## config.mk

```make
export PLATFORM = asap7
export DESIGN_NAME = mem_copy_engine
export DESIGN_NICKNAME = d
export VERILOG_FILES = /design/src/rtl/mem_copy_engine.sv
export SDC_FILE = /design/constraint.sdc
export NUM_CORES = 1
export LEC_CHECK = 0
export BUFFER_PORTS_ARGS = -buffer_cell BUFx4_ASAP7_75t_R
export CORE_MARGIN = 2
export CORE_UTILIZATION = 30
export CORNER = WC
export DETAILED_ROUTE_END_ITERATION = 6
export SLEW_MARGIN = 10
export SYNTH_ARGS = -nofsm -noshare
export SYNTH_HDL_FRONTEND = slang
export SYNTH_SLANG_ARGS = --single-unit
export TNS_END_PERCENT = 30
```

## constraint.sdc

```tcl
# times in ps, capacitances in fF
create_clock -name clk -period 1000 [get_ports clk]
set_input_delay 50 -clock clk [delete_from_list [all_inputs] [get_ports clk]]
set_output_delay 50 -clock clk [all_outputs]
set_load 1 [all_outputs]
```

## src/rtl/mem_copy_engine.sv

```systemverilog
// mem_copy_engine: block copy / fill sequencer for a 256x8 single-port memory.
// Each job runs one memory access per cycle. A copy alternates READ then WRITE
// for each byte, and a fill streams WRITEs. The memory strobes are never both high.
module mem_copy_engine #(
  parameter int unsigned ADDR_W = 8,
  parameter int unsigned DATA_W = 8
) (
  input  logic              clk,
  input  logic              reset,
  input  logic              start,
  input  logic              mode,
  input  logic [ADDR_W-1:0] src_addr,
  input  logic [ADDR_W-1:0] dst_addr,
  input  logic [ADDR_W-1:0] length,
  input  logic [DATA_W-1:0] fill_value,
  input  logic [DATA_W-1:0] mem_data_out,
  output logic [ADDR_W-1:0] mem_addr,
  output logic [DATA_W-1:0] mem_data_in,
  output logic              mem_rd,
  output logic              mem_wr,
  output logic              busy,
  output logic              done,
  output logic [ADDR_W-1:0] bytes_done
);

  localparam logic [ADDR_W-1:0] ONE = ADDR_W'(1);

  typedef enum logic [1:0] {
    ST_IDLE  = 2'd0,
    ST_READ  = 2'd1,
    ST_WRITE = 2'd2,
    ST_DONE  = 2'd3
  } state_t;

  state_t            r_state;
  logic              r_mode;
  logic [ADDR_W-1:0] r_src;
  logic [ADDR_W-1:0] r_dst;
  logic [ADDR_W-1:0] r_len;
  logic [DATA_W-1:0] r_fill;
  logic [ADDR_W-1:0] r_index;
  logic [ADDR_W-1:0] r_bytes_done;

  // Memory-side outputs are registered one cycle ahead, so they always match
  // the state the machine is currently in. In copy mode r_mem_data_in also
  // serves as the byte buffer filled by the preceding READ.
  logic [ADDR_W-1:0] r_mem_addr;
  logic [DATA_W-1:0] r_mem_data_in;
  logic              r_mem_rd;
  logic              r_mem_wr;
  logic              r_busy;
  logic              r_done;

  logic [ADDR_W-1:0] w_index_nxt;
  logic              w_last;
  logic [ADDR_W-1:0] w_wr_addr_cur;
  logic [ADDR_W-1:0] w_rd_addr_nxt;
  logic [ADDR_W-1:0] w_wr_addr_nxt;

  // Address arithmetic wraps naturally at ADDR_W bits
  assign w_index_nxt   = r_index + ONE;
  assign w_last        = (r_index == (r_len - ONE));
  assign w_wr_addr_cur = r_dst + r_index;
  assign w_rd_addr_nxt = r_src + w_index_nxt;
  assign w_wr_addr_nxt = r_dst + w_index_nxt;

  // Sequencer: state, captured job parameters, progress counters and strobes
  always_ff @(posedge clk) begin
    if (reset) begin
      r_state       <= ST_IDLE;
      r_mode        <= 1'b0;
      r_src         <= '0;
      r_dst         <= '0;
      r_len         <= '0;
      r_fill        <= '0;
      r_index       <= '0;
      r_bytes_done  <= '0;
      r_mem_addr    <= '0;
      r_mem_data_in <= '0;
      r_mem_rd      <= 1'b0;
      r_mem_wr      <= 1'b0;
      r_busy        <= 1'b0;
      r_done        <= 1'b0;
    end else begin
      case (r_state)
        ST_IDLE: begin
          r_mem_rd      <= 1'b0;
          r_mem_wr      <= 1'b0;
          r_busy        <= 1'b0;
          r_done        <= 1'b0;
          r_mem_addr    <= '0;
          r_mem_data_in <= '0;
          if (start) begin
            r_mode       <= mode;
            r_src        <= src_addr;
            r_dst        <= dst_addr;
            r_len        <= length;
            r_fill       <= fill_value;
            r_index      <= '0;
            r_bytes_done <= '0;
            if (length == '0) begin
              r_state <= ST_DONE;
              r_done  <= 1'b1;
            end else if (!mode) begin
              r_state    <= ST_READ;
              r_busy     <= 1'b1;
              r_mem_rd   <= 1'b1;
              r_mem_addr <= src_addr;
            end else begin
              r_state       <= ST_WRITE;
              r_busy        <= 1'b1;
              r_mem_wr      <= 1'b1;
              r_mem_addr    <= dst_addr;
              r_mem_data_in <= fill_value;
            end
          end
        end

        ST_READ: begin
          // Latch the source byte straight into the write-data register
          r_state       <= ST_WRITE;
          r_mem_rd      <= 1'b0;
          r_mem_wr      <= 1'b1;
          r_mem_addr    <= w_wr_addr_cur;
          r_mem_data_in <= mem_data_out;
        end

        ST_WRITE: begin
          r_index      <= w_index_nxt;
          r_bytes_done <= r_bytes_done + ONE;
          if (w_last) begin
            r_state       <= ST_DONE;
            r_busy        <= 1'b0;
            r_done        <= 1'b1;
            r_mem_rd      <= 1'b0;
            r_mem_wr      <= 1'b0;
            r_mem_addr    <= '0;
            r_mem_data_in <= '0;
          end else if (!r_mode) begin
            r_state       <= ST_READ;
            r_mem_rd      <= 1'b1;
            r_mem_wr      <= 1'b0;
            r_mem_addr    <= w_rd_addr_nxt;
            r_mem_data_in <= '0;
          end else begin
            r_state       <= ST_WRITE;
            r_mem_addr    <= w_wr_addr_nxt;
            r_mem_data_in <= r_fill;
          end
        end

        ST_DONE: begin
          // Single-cycle completion pulse; start is not sampled here
          r_state  <= ST_IDLE;
          r_done   <= 1'b0;
          r_busy   <= 1'b0;
          r_mem_rd <= 1'b0;
          r_mem_wr <= 1'b0;
        end

        default: begin
          r_state <= ST_IDLE;
        end
      endcase
    end
  end

  // A write still pending in the cycle reset arrives must not reach the array
  assign mem_wr      = r_mem_wr & ~reset;
  assign mem_rd      = r_mem_rd;
  assign mem_addr    = r_mem_addr;
  assign mem_data_in = r_mem_data_in;
  assign busy        = r_busy;
  assign done        = r_done;
  assign bytes_done  = r_bytes_done;

endmodule
```

# Yosys cells after proc, flatten, opt, wreduce, memory -nomap -nowiden
# Index checks and enable logic that the tools add are counted.
# Widths: inputs -> output; s select.
word_totals:
  input_bits: 44
  ff_bits: 71
  out_inout_bits: 28
classes:
  n_reduce_logical: 9
  mux: 41
  n_addsub: 6
  eq_ne: 7
  bitwise: 2
op_table:
  columns: ["cell", "n"]
  rows:
  - ["$mux 8", 11]
  - ["$pmux 8 s3", 2]
  - ["$pmux 8 s2", 2]
  - ["$add 8x8->8", 3]
  - ["$add 8x1->8 const B", 2]
  - ["$mux 1", 16]
  - ["$mux 2", 5]
  - ["$pmux 1 s3", 3]
  - ["$eq 8x8->1", 1]
  - ["$logic_not 8->1", 1]
  - ["$pmux 2 s4", 1]
  - ["$sub 8x1->8 const B", 1]
  - ["$reduce_and 2->1", 3]
  - ["$reduce_bool 3->1", 2]
  - ["$eq 2x2->1 const B", 2]
  - ["$ne 2x2->1 const B", 2]
  - ["$pmux 1 s4", 1]
  - ["$ne 3x3->1 const B", 1]
  - ["$eq 2x1->1 const B", 1]
  - ["$logic_not 2->1", 1]
  - ["$reduce_bool 2->1", 1]
  - ["$reduce_or 2->1", 1]
  - ["$and 1x1->1", 1]
  - ["$not 1->1", 1]

# Depth between registers and ports, before layout
# Gate-level depths: netlist of run 1.
depth:
  depth_word: 5
  ltp_mapped: 12
  depth_no_buf: 11

# Worst setup path before layout of run 1
# Ideal clock, no wire load.
synth_timing:
  path_kind: "register to register"
  startpoint: "reg r_mode"
  endpoint: "reg r_mem_addr[5] (netlist: mem_addr[5])"
  path_stages_with_launch: 13
  arrival_time_ps: 547.0
  synth_period_minus_slack_ps: 576.8
  required_time_ps: 970.2
  setup_time_ps: 29.8
  n_path_buf: 1
  slack_ps: 423.2
  cell_sequence: "DFFHQNx1 BUFx3 NAND2x1 OA21x2 AND2x2 FAx1 FAx1 INVx1 MAJx2 MAJx2 XOR2x2 OA211x2 AOI211x1"
synth_between:
  elab_chain_len: 3
synth_rtl:
  columns: ["item", "line_no", "rtl"]
  rows:
  - ["start, declared", "36", "logic r_mode;"]
  - ["start signal, assigned", "94", "r_mode <= mode;"]
  - ["$mux 8", "139", "end else if (!r_mode) begin"]
  - ["$mux 8", "131", "if (w_last) begin"]
  - ["$pmux 8 s3", "85", "case (r_state)"]
  - ["end signal, assigned", "124", "r_mem_addr <= w_wr_addr_cur;"]
  - ["end signal, assigned", "143", "r_mem_addr <= w_rd_addr_nxt;"]
  - ["end signal, assigned", "147", "r_mem_addr <= w_wr_addr_nxt;"]
  - ["end, declared", "47", "logic [ADDR_W-1:0] r_mem_addr;"]
# No other way between the ends.
# A chain may end at the register's enable or synchronous reset.

# Final worst setup path of run 1
layout_timing:
  startpoint: "reg r_state[1]"
  endpoint: "reg r_mem_data_in[5] (netlist: mem_data_in[5])"
layout_between:
  elab_chain_len: 2
  word_cells_on_any_way: 5
layout_rtl:
  columns: ["item", "line_no", "rtl"]
  rows:
  - ["start, declared", "35", "state_t r_state;"]
  - ["start signal, assigned", "70", "r_state <= ST_IDLE;"]
  - ["start signal, assigned", "102", "r_state <= ST_DONE;"]
  - ["start signal, assigned", "105", "r_state <= ST_READ;"]
  - ["$eq 2x2->1, or another cell as far along", "85", null]
  - ["$pmux 8 s3 / $reduce_bool 3->1 (equally long branches)", null, null]
  - ["end signal, assigned", "114", "r_mem_data_in <= fill_value;"]
  - ["end signal, assigned", "125", "r_mem_data_in <= mem_data_out;"]
  - ["end signal, assigned", "148", "r_mem_data_in <= r_fill;"]
  - ["end, declared", "48", "logic [DATA_W-1:0] r_mem_data_in;"]
# Several ways; a longest one is shown, not always the timed one.

==> results.md, run 1 <==
- Starting Density: 30.8%
- Core Area: 225 µm²
- CTS Buf Count: 9
- Antenna viol nets, final: 0
- Worst-case vdd ir drop: 0.693 mV
- M2 layer usage reported by global route: 12.0%
- Routability-driven placement congestion ratio: 0.573
- CP max FO: 18
- Vias in the first global route: 4,511
- Die Span X: 19.2 µm
- Number of hold violations in the final report: 0
- Final worst path period need: 680 ps
- Die Height: 19.2 µm
- Fill cells: 1,057
- Ant. Diodes: 0
- RSZ-0062 raised after global routing: false
- Dpl hpwl: 1230 µm
- Setup-failing EPs final: 0
- Relative slew slack: 18.0%
- Final Slew Violations: 0
- Tot Pwr: 186 µW
- Cell Pwr Density: 2420 nW/µm²
- Seq/Total Area, Yosys: 30.0%
- Initial drt markers: 113
- PostCTS Resize Cnt: 0
- Worst path most repeated cell: NAND2x1
- Clock latency on the worst-skew pair: 96 ps
- Post-synthesis register bit count: 71
- Hold-fix buffers, CTS: 0
- Drt wl/cell: 2.33 µm
- Post-Route Setup TNS: 0 ps
- Leakage power total: 934 nW
- Worst Path Arrival: 750 ps
- M4 usage: 1.88%
- Crit-path slowest cell: DFFHQNx1
- Final Cycle Share: 68.0%
- Layout Skew: 7.00 ps
- Root buffer selected by CTS: BUFx4
- Total track usage: 5.26%
- Crit path buf inv count: 2
- CTS tree: done
- DRT Pass-1 Iters: 4
- Clock transition at the registers of the reported paths: 37 ps
- Nets: 616
- Synthesis Warnings: 1
- Cell Area, Placed: 74.1 µm²
- CTS Sinks: 71
- Post-Route WL: 1590 µm
- Crit-path cells: INVx1 > NAND2x1 > BUFx2 > AND3x1 > NAND2x1 > OA222x2 > AOI211x1
- First-pass GRT wire length: 2460 µm
- Syn Area/Cell: 0.126 µm²
- Die ar.: 368 µm²
- Status: finished clean
- Synth cell types: 40
- Final core occ: 34.2%
- I/O Buffers: 71
- Gr ovfl total: 0
- Fraction of final layout cells with drive strength greater than 1: 42.0%
- M3 usage: 9.58%
- Worst min path class: in -> reg
- I/O Pins: 72
- H-Tree Depth: 3
- WS Path Type: reg -> reg
- Max stage delay on crit path: 154 ps
- R2r setup slk: 320 ps
- Setup crit end kind: flop
- Fin area: 76.8 µm²
- Most Crowded Layer GR: M2
- Post-CTS setup repair buffer count: 0
- Via count: 4,841
- Worst slew pin tran: 262 ps
- Max-cap violations: 0
- Fmax: 1.47 GHz
- Syn Inst Count: 550
- Pin count of the biggest net entering global routing: 45
- Via density: 7.10
- Syn_nets: 599
- Crit path max-delay family: buffers and inverters
- Post-route DRC violation count: 0
- Post-Syn Area: 69.1 µm²
- Synthesis-to-finish area growth: 11.1%
- WP data required: 1070 ps
- CP Launch Type: flop
- CTS max path bufs: 2
- Num rows: 55
==> metrics by stage <==
step / hold WS [ps] / cells / worst slack, ps
detailed placement: 85.2 / 662 / 332
CTS: 8.08 / 678 / 322
global placement: 86.3 / 662 / 346
floorplan: 76.1 / 550 / 423
finish: 12.1 / 682 / 320
global route: 4.33 / 682 / 286
==> flip-flops by register name, summed over array words and instances, names as in the netlist <==
register,flops
busy,1
r_dst,8
r_len,8
r_state,2
r_mode,1
r_index,8
mem_data_in,8
r_src,8
bytes_done,8
mem_addr,8
r_mem_wr,1
done,1
r_fill,8
mem_rd,1
==> synthesized netlist by cell type <==
cell / n / area, µm²
AND2x2: 18 / 1.57
AND3x1: 10 / 0.875
AND3x2: 1 / 0.102
AND4x1: 5 / 0.510
AND5x1: 1 / 0.117
AO211x2: 1 / 0.233
AO21x1: 31 / 2.71
AO221x1: 3 / 0.437
AO22x1: 8 / 1.05
AO31x2: 1 / 0.233
AO32x1: 4 / 0.467
AOI211x1: 17 / 2.97
AOI21x1: 7 / 0.816
AOI221x1: 4 / 0.816
BUFx2: 62 / 4.52
BUFx3: 4 / 0.350
BUFx4f: 1 / 0.117
BUFx6f: 5 / 0.729
DFFHQNx1: 71 / 20.7
FAx1: 5 / 1.02
INVx1: 59 / 2.58
MAJx2: 9 / 1.18
NAND2x1: 48 / 4.20
NOR2x1: 26 / 2.27
NOR3x1: 1 / 0.160
OA211x2: 42 / 4.90
OA21x2: 23 / 2.35
OA222x2: 9 / 1.57
OA31x2: 1 / 0.219
OAI21x1: 4 / 0.467
OAI22x1: 4 / 0.583
OR2x2: 6 / 0.525
OR2x4: 3 / 0.350
OR3x1: 16 / 1.40
OR4x1: 6 / 0.612
OR5x1: 1 / 0.117
OR5x2: 1 / 0.131
XNOR2x1: 1 / 0.175
XNOR2x2: 26 / 4.17
XOR2x2: 5 / 0.802
==> logic make-up after synthesis <==
logic type	Yosys count	synth area share, %
compound gates	159	28.7
simple gates	143	18.7
buf+inv	131	12.0
flops	71	30.0
xor+xnor	32	7.45
fa+ha+maj	14	3.18
==> layout by cell type, fill, tap and decap left out, types with 5 or more instances in the layout <==
master and instances:
OR4x1 6, OA21x2 23, DFFHQNx1 71, FAx1 5, AO22x1 8, OR2x2 6, XNOR2x2 26, BUFx4 80
AO21x1 31, OR3x1 16, XOR2x2 5, OA222x2 9, INVx1 59, AND4x1 5, MAJx2 9, NOR2x1 26
AND2x2 18, NAND2x1 48, AND3x1 10, AOI21x1 7, AOI211x1 17, OA211x2 42
==> per-layer routing <==
layer / wire, µm / vias up
M6: 0 / 0
M2: 640 / 2611
M1: - / 1896
M4: 144 / 69
M3: 720 / 265
M5: 85 / 0
M7: 0 / -
==> path summary, 6_finish.rpt <==
kind,from,endpoint,depth (start not counted)
worst max-delay path,r_state[1]$_SDFFE_PP0P_,mem_data_in[5]$_SDFFE_PP0P_,7
worst min-delay path,src_addr[0],r_src[0]$_SDFFE_PP0P_,2
worst max register to register,r_state[1]$_SDFFE_PP0P_,mem_data_in[5]$_SDFFE_PP0P_,7
worst min register to register,mem_data_in[7]$_SDFFE_PP0P_,mem_data_in[7]$_SDFFE_PP0P_,1
==> power by group <==
group	switching (mW)	total, mW	internal (mW)
Combinational	0.0232	0.0520	0.0281
Sequential	0.00613	0.0795	0.0731
Clock	0.0258	0.0547	0.0289
==> layout make-up <==
cell class	count	area, µm²	share of cell area, %
multi-input combinational	348	40.1	52.2
sequential	71	20.7	27.0
timing repair buffer	78	8.06	10.5
tap	110	3.21	4.18
inverter	59	2.58	3.36
clock buffer	12	1.76	2.30
clock inverter	4	0.379	0.493
Note: power is estimated with default switching activity, not from simulation.
==> run 2: changes to the inputs <==
Clock period 1000 ps to 560 ps, I/O delays scaled along.
==> results.md, run 2 (synthesis results as in run 1) <==
- CTS max path bufs: 2
- Clock latency on the worst-skew pair: 95 ps
- Root buffer selected by CTS: BUFx4
- RSZ-0062 raised after global routing: true
- Final core occ: 35.6%
- Placement Setup Slack: 14.9 ps
- Crit path max-delay family: simple AND/OR/NAND/NOR gates
- Pin count of the biggest net entering global routing: 61
- Worst Slack Setup Final: 11.0 ps
- Drt wl/cell: 2.19 µm
- I/O Pins: 72
- Clock transition at the registers of the reported paths: 35 ps
- CP max FO: 6
- Worst-case vdd ir drop: 1.34 mV
- Dpl hpwl: 1250 µm
- Cell Pwr Density: 4030 nW/µm²
- Die ar.: 368 µm²
- P_sw: 94.8 µW
- Total track usage: 5.25%
- Setup crit end kind: flop
- H-Tree Depth: 3
- Relative slew slack: 53.2%
- Status: finished clean
- Final Cycle Share: 98.0%
- CTS Sinks: 71
- CTS tree: done
- Gr ovfl total: 0
- Vias in the first global route: 4,769
- Crit-path cells: BUFx3 > OR5x2 > OR3x1 > AND3x1 > OR4x1 > AND4x1 > OR4x1 > AOI221x1
- Fmax: 1.82 GHz
- Starting Density: 30.8%
- Flop pwr share: 43.2%
- Layout Skew: 7.68 ps
- Ant. Diodes: 0
- Nets: 666
- Number of hold violations in the final report: 0
- Worst Path Arrival: 617 ps
- Post-route DRC violation count: 0
- Die Height: 19.2 µm
- Power Internal: 226 µW
- Final Slew Violations: 0
- Num rows: 55
- Die Span X: 19.2 µm
- CP Launch Type: flop
- First-pass GRT wire length: 2490 µm
- Max-cap violations: 0
- Initial drt markers: 143
- CTS Buf Count: 9
- Fraction of final layout cells with drive strength greater than 1: 46.5%
- Worst path most repeated cell: OR4x1
- Crit path buf inv count: 1
- Worst min path class: in -> reg
- Leakage power total: 972 nW
- I/O Buffers: 71
- Via count: 5,099
- Via density: 6.98
- Core Area: 225 µm²
- DRT Pass-1 Iters: 5
- Crit-path slowest cell: DFFHQNx1
- Max stage delay on crit path: 105 ps
- Comb pwr share: 30.5%
- Routability-driven placement congestion ratio: 0.575
- Commonest non-fill, non-tap cell in the layout: BUFx4
- Synthesis-to-finish area growth: 15.6%
- Setup-failing EPs final: 0
- Tot Pwr: 322 µW
- Final worst path period need: 549 ps
- WP data required: 628 ps
- Clock network power share: 26.3%
- WS Path Type: reg -> reg
- Worst slew pin tran: 150 ps
- Switching Share: 29.4%
- Most frequent cells in the layout: 80 x BUFx4, 71 x DFFHQNx1, 59 x INVx1
- Post-Route WL: 1600 µm
- Antenna viol nets, final: 0
[run 2: cell count changes in the layout (fill, tap and decap cells not counted)]
cell	before	now
BUFx10	2	0
BUFx2	2	54
BUFx3	1	4
BUFx4f	0	1
BUFx6f	4	1
INVx3	1	2
INVx5	3	0
[run 2: per-stage QoR]
stage | instances | area [µm²] | hold slack, ps | setup TNS (ps)
floorplan | 550 | 69.2 | 54.1 | -2.99
global placement | 680 | 75.5 | 86.0 | 0
detailed placement | 680 | 75.5 | 85.3 | 0
CTS | 728 | 79.7 | 1.18 | 0
global route | 731 | 79.9 | 1.20 | -19.4
finish | 731 | 79.9 | 3.66 | 0
[run 2: power groups by stage]
stage               combinational [mW]  sequential [mW]  clock [mW]
detailed placement              0.0951            0.143           0
global placement                0.0944            0.143           0
floorplan                       0.0825            0.142           0
CTS                             0.0985            0.139      0.0861
finish                          0.0983            0.139      0.0847
global route                     0.103            0.140      0.0891
[run 2: routing by layer]
metal | track usage [%] | wire [µm] | vias to the layer above
M7 | 0 | 0 | -
M2 | 11.8 | 636 | 2768
M1 | - | - | 1993
M5 | 2.09 | 69 | 0
M3 | 10.3 | 768 | 278
M4 | 1.41 | 126 | 60
M6 | 0 | 0 | 0
[run 2: cell type report]
class                           count  area (µm²)
Clock buffer                       13        1.62
Clock inverter                      2       0.146
Fill cell                        1041         145
Inverter                           59        2.58
Multi-Input combinational cell    348        40.1
Sequential cell                    71        20.7
Tap cell                          110        3.21
Timing Repair Buffer              128        11.5
[run 2: worst paths after layout]
kind         depth (start not counted)  slack [ps]                          end                         from
max reg2reg                          8          11     mem_addr[7]$_SDFFE_PP0P_      r_index[1]$_SDFFE_PP0P_
max                                  8          11     mem_addr[7]$_SDFFE_PP0P_      r_index[1]$_SDFFE_PP0P_
min reg2reg                          1          85  mem_data_in[2]$_SDFFE_PP0P_  mem_data_in[2]$_SDFFE_PP0P_
min                                  2           4  mem_data_in[2]$_SDFFE_PP0P_                        reset
[run 2: worst register-to-register path, stage delays in order, from the launching register on]
cell and delay (ps):
DFFHQNx1 105, BUFx3 50, OR5x2 103, OR3x1 58
AND3x1 28, OR4x1 64, AND4x1 31, OR4x1 60
AOI221x1 23
[run 2: repair_timing]
action / CTS / global route
setup buffers: 0 / 3
endpoints found under the hold margin: 37 / 0
setup endpoints to repair: 0 / 3
resized for setup: 0 / 3
hold buffers: 33 / 0
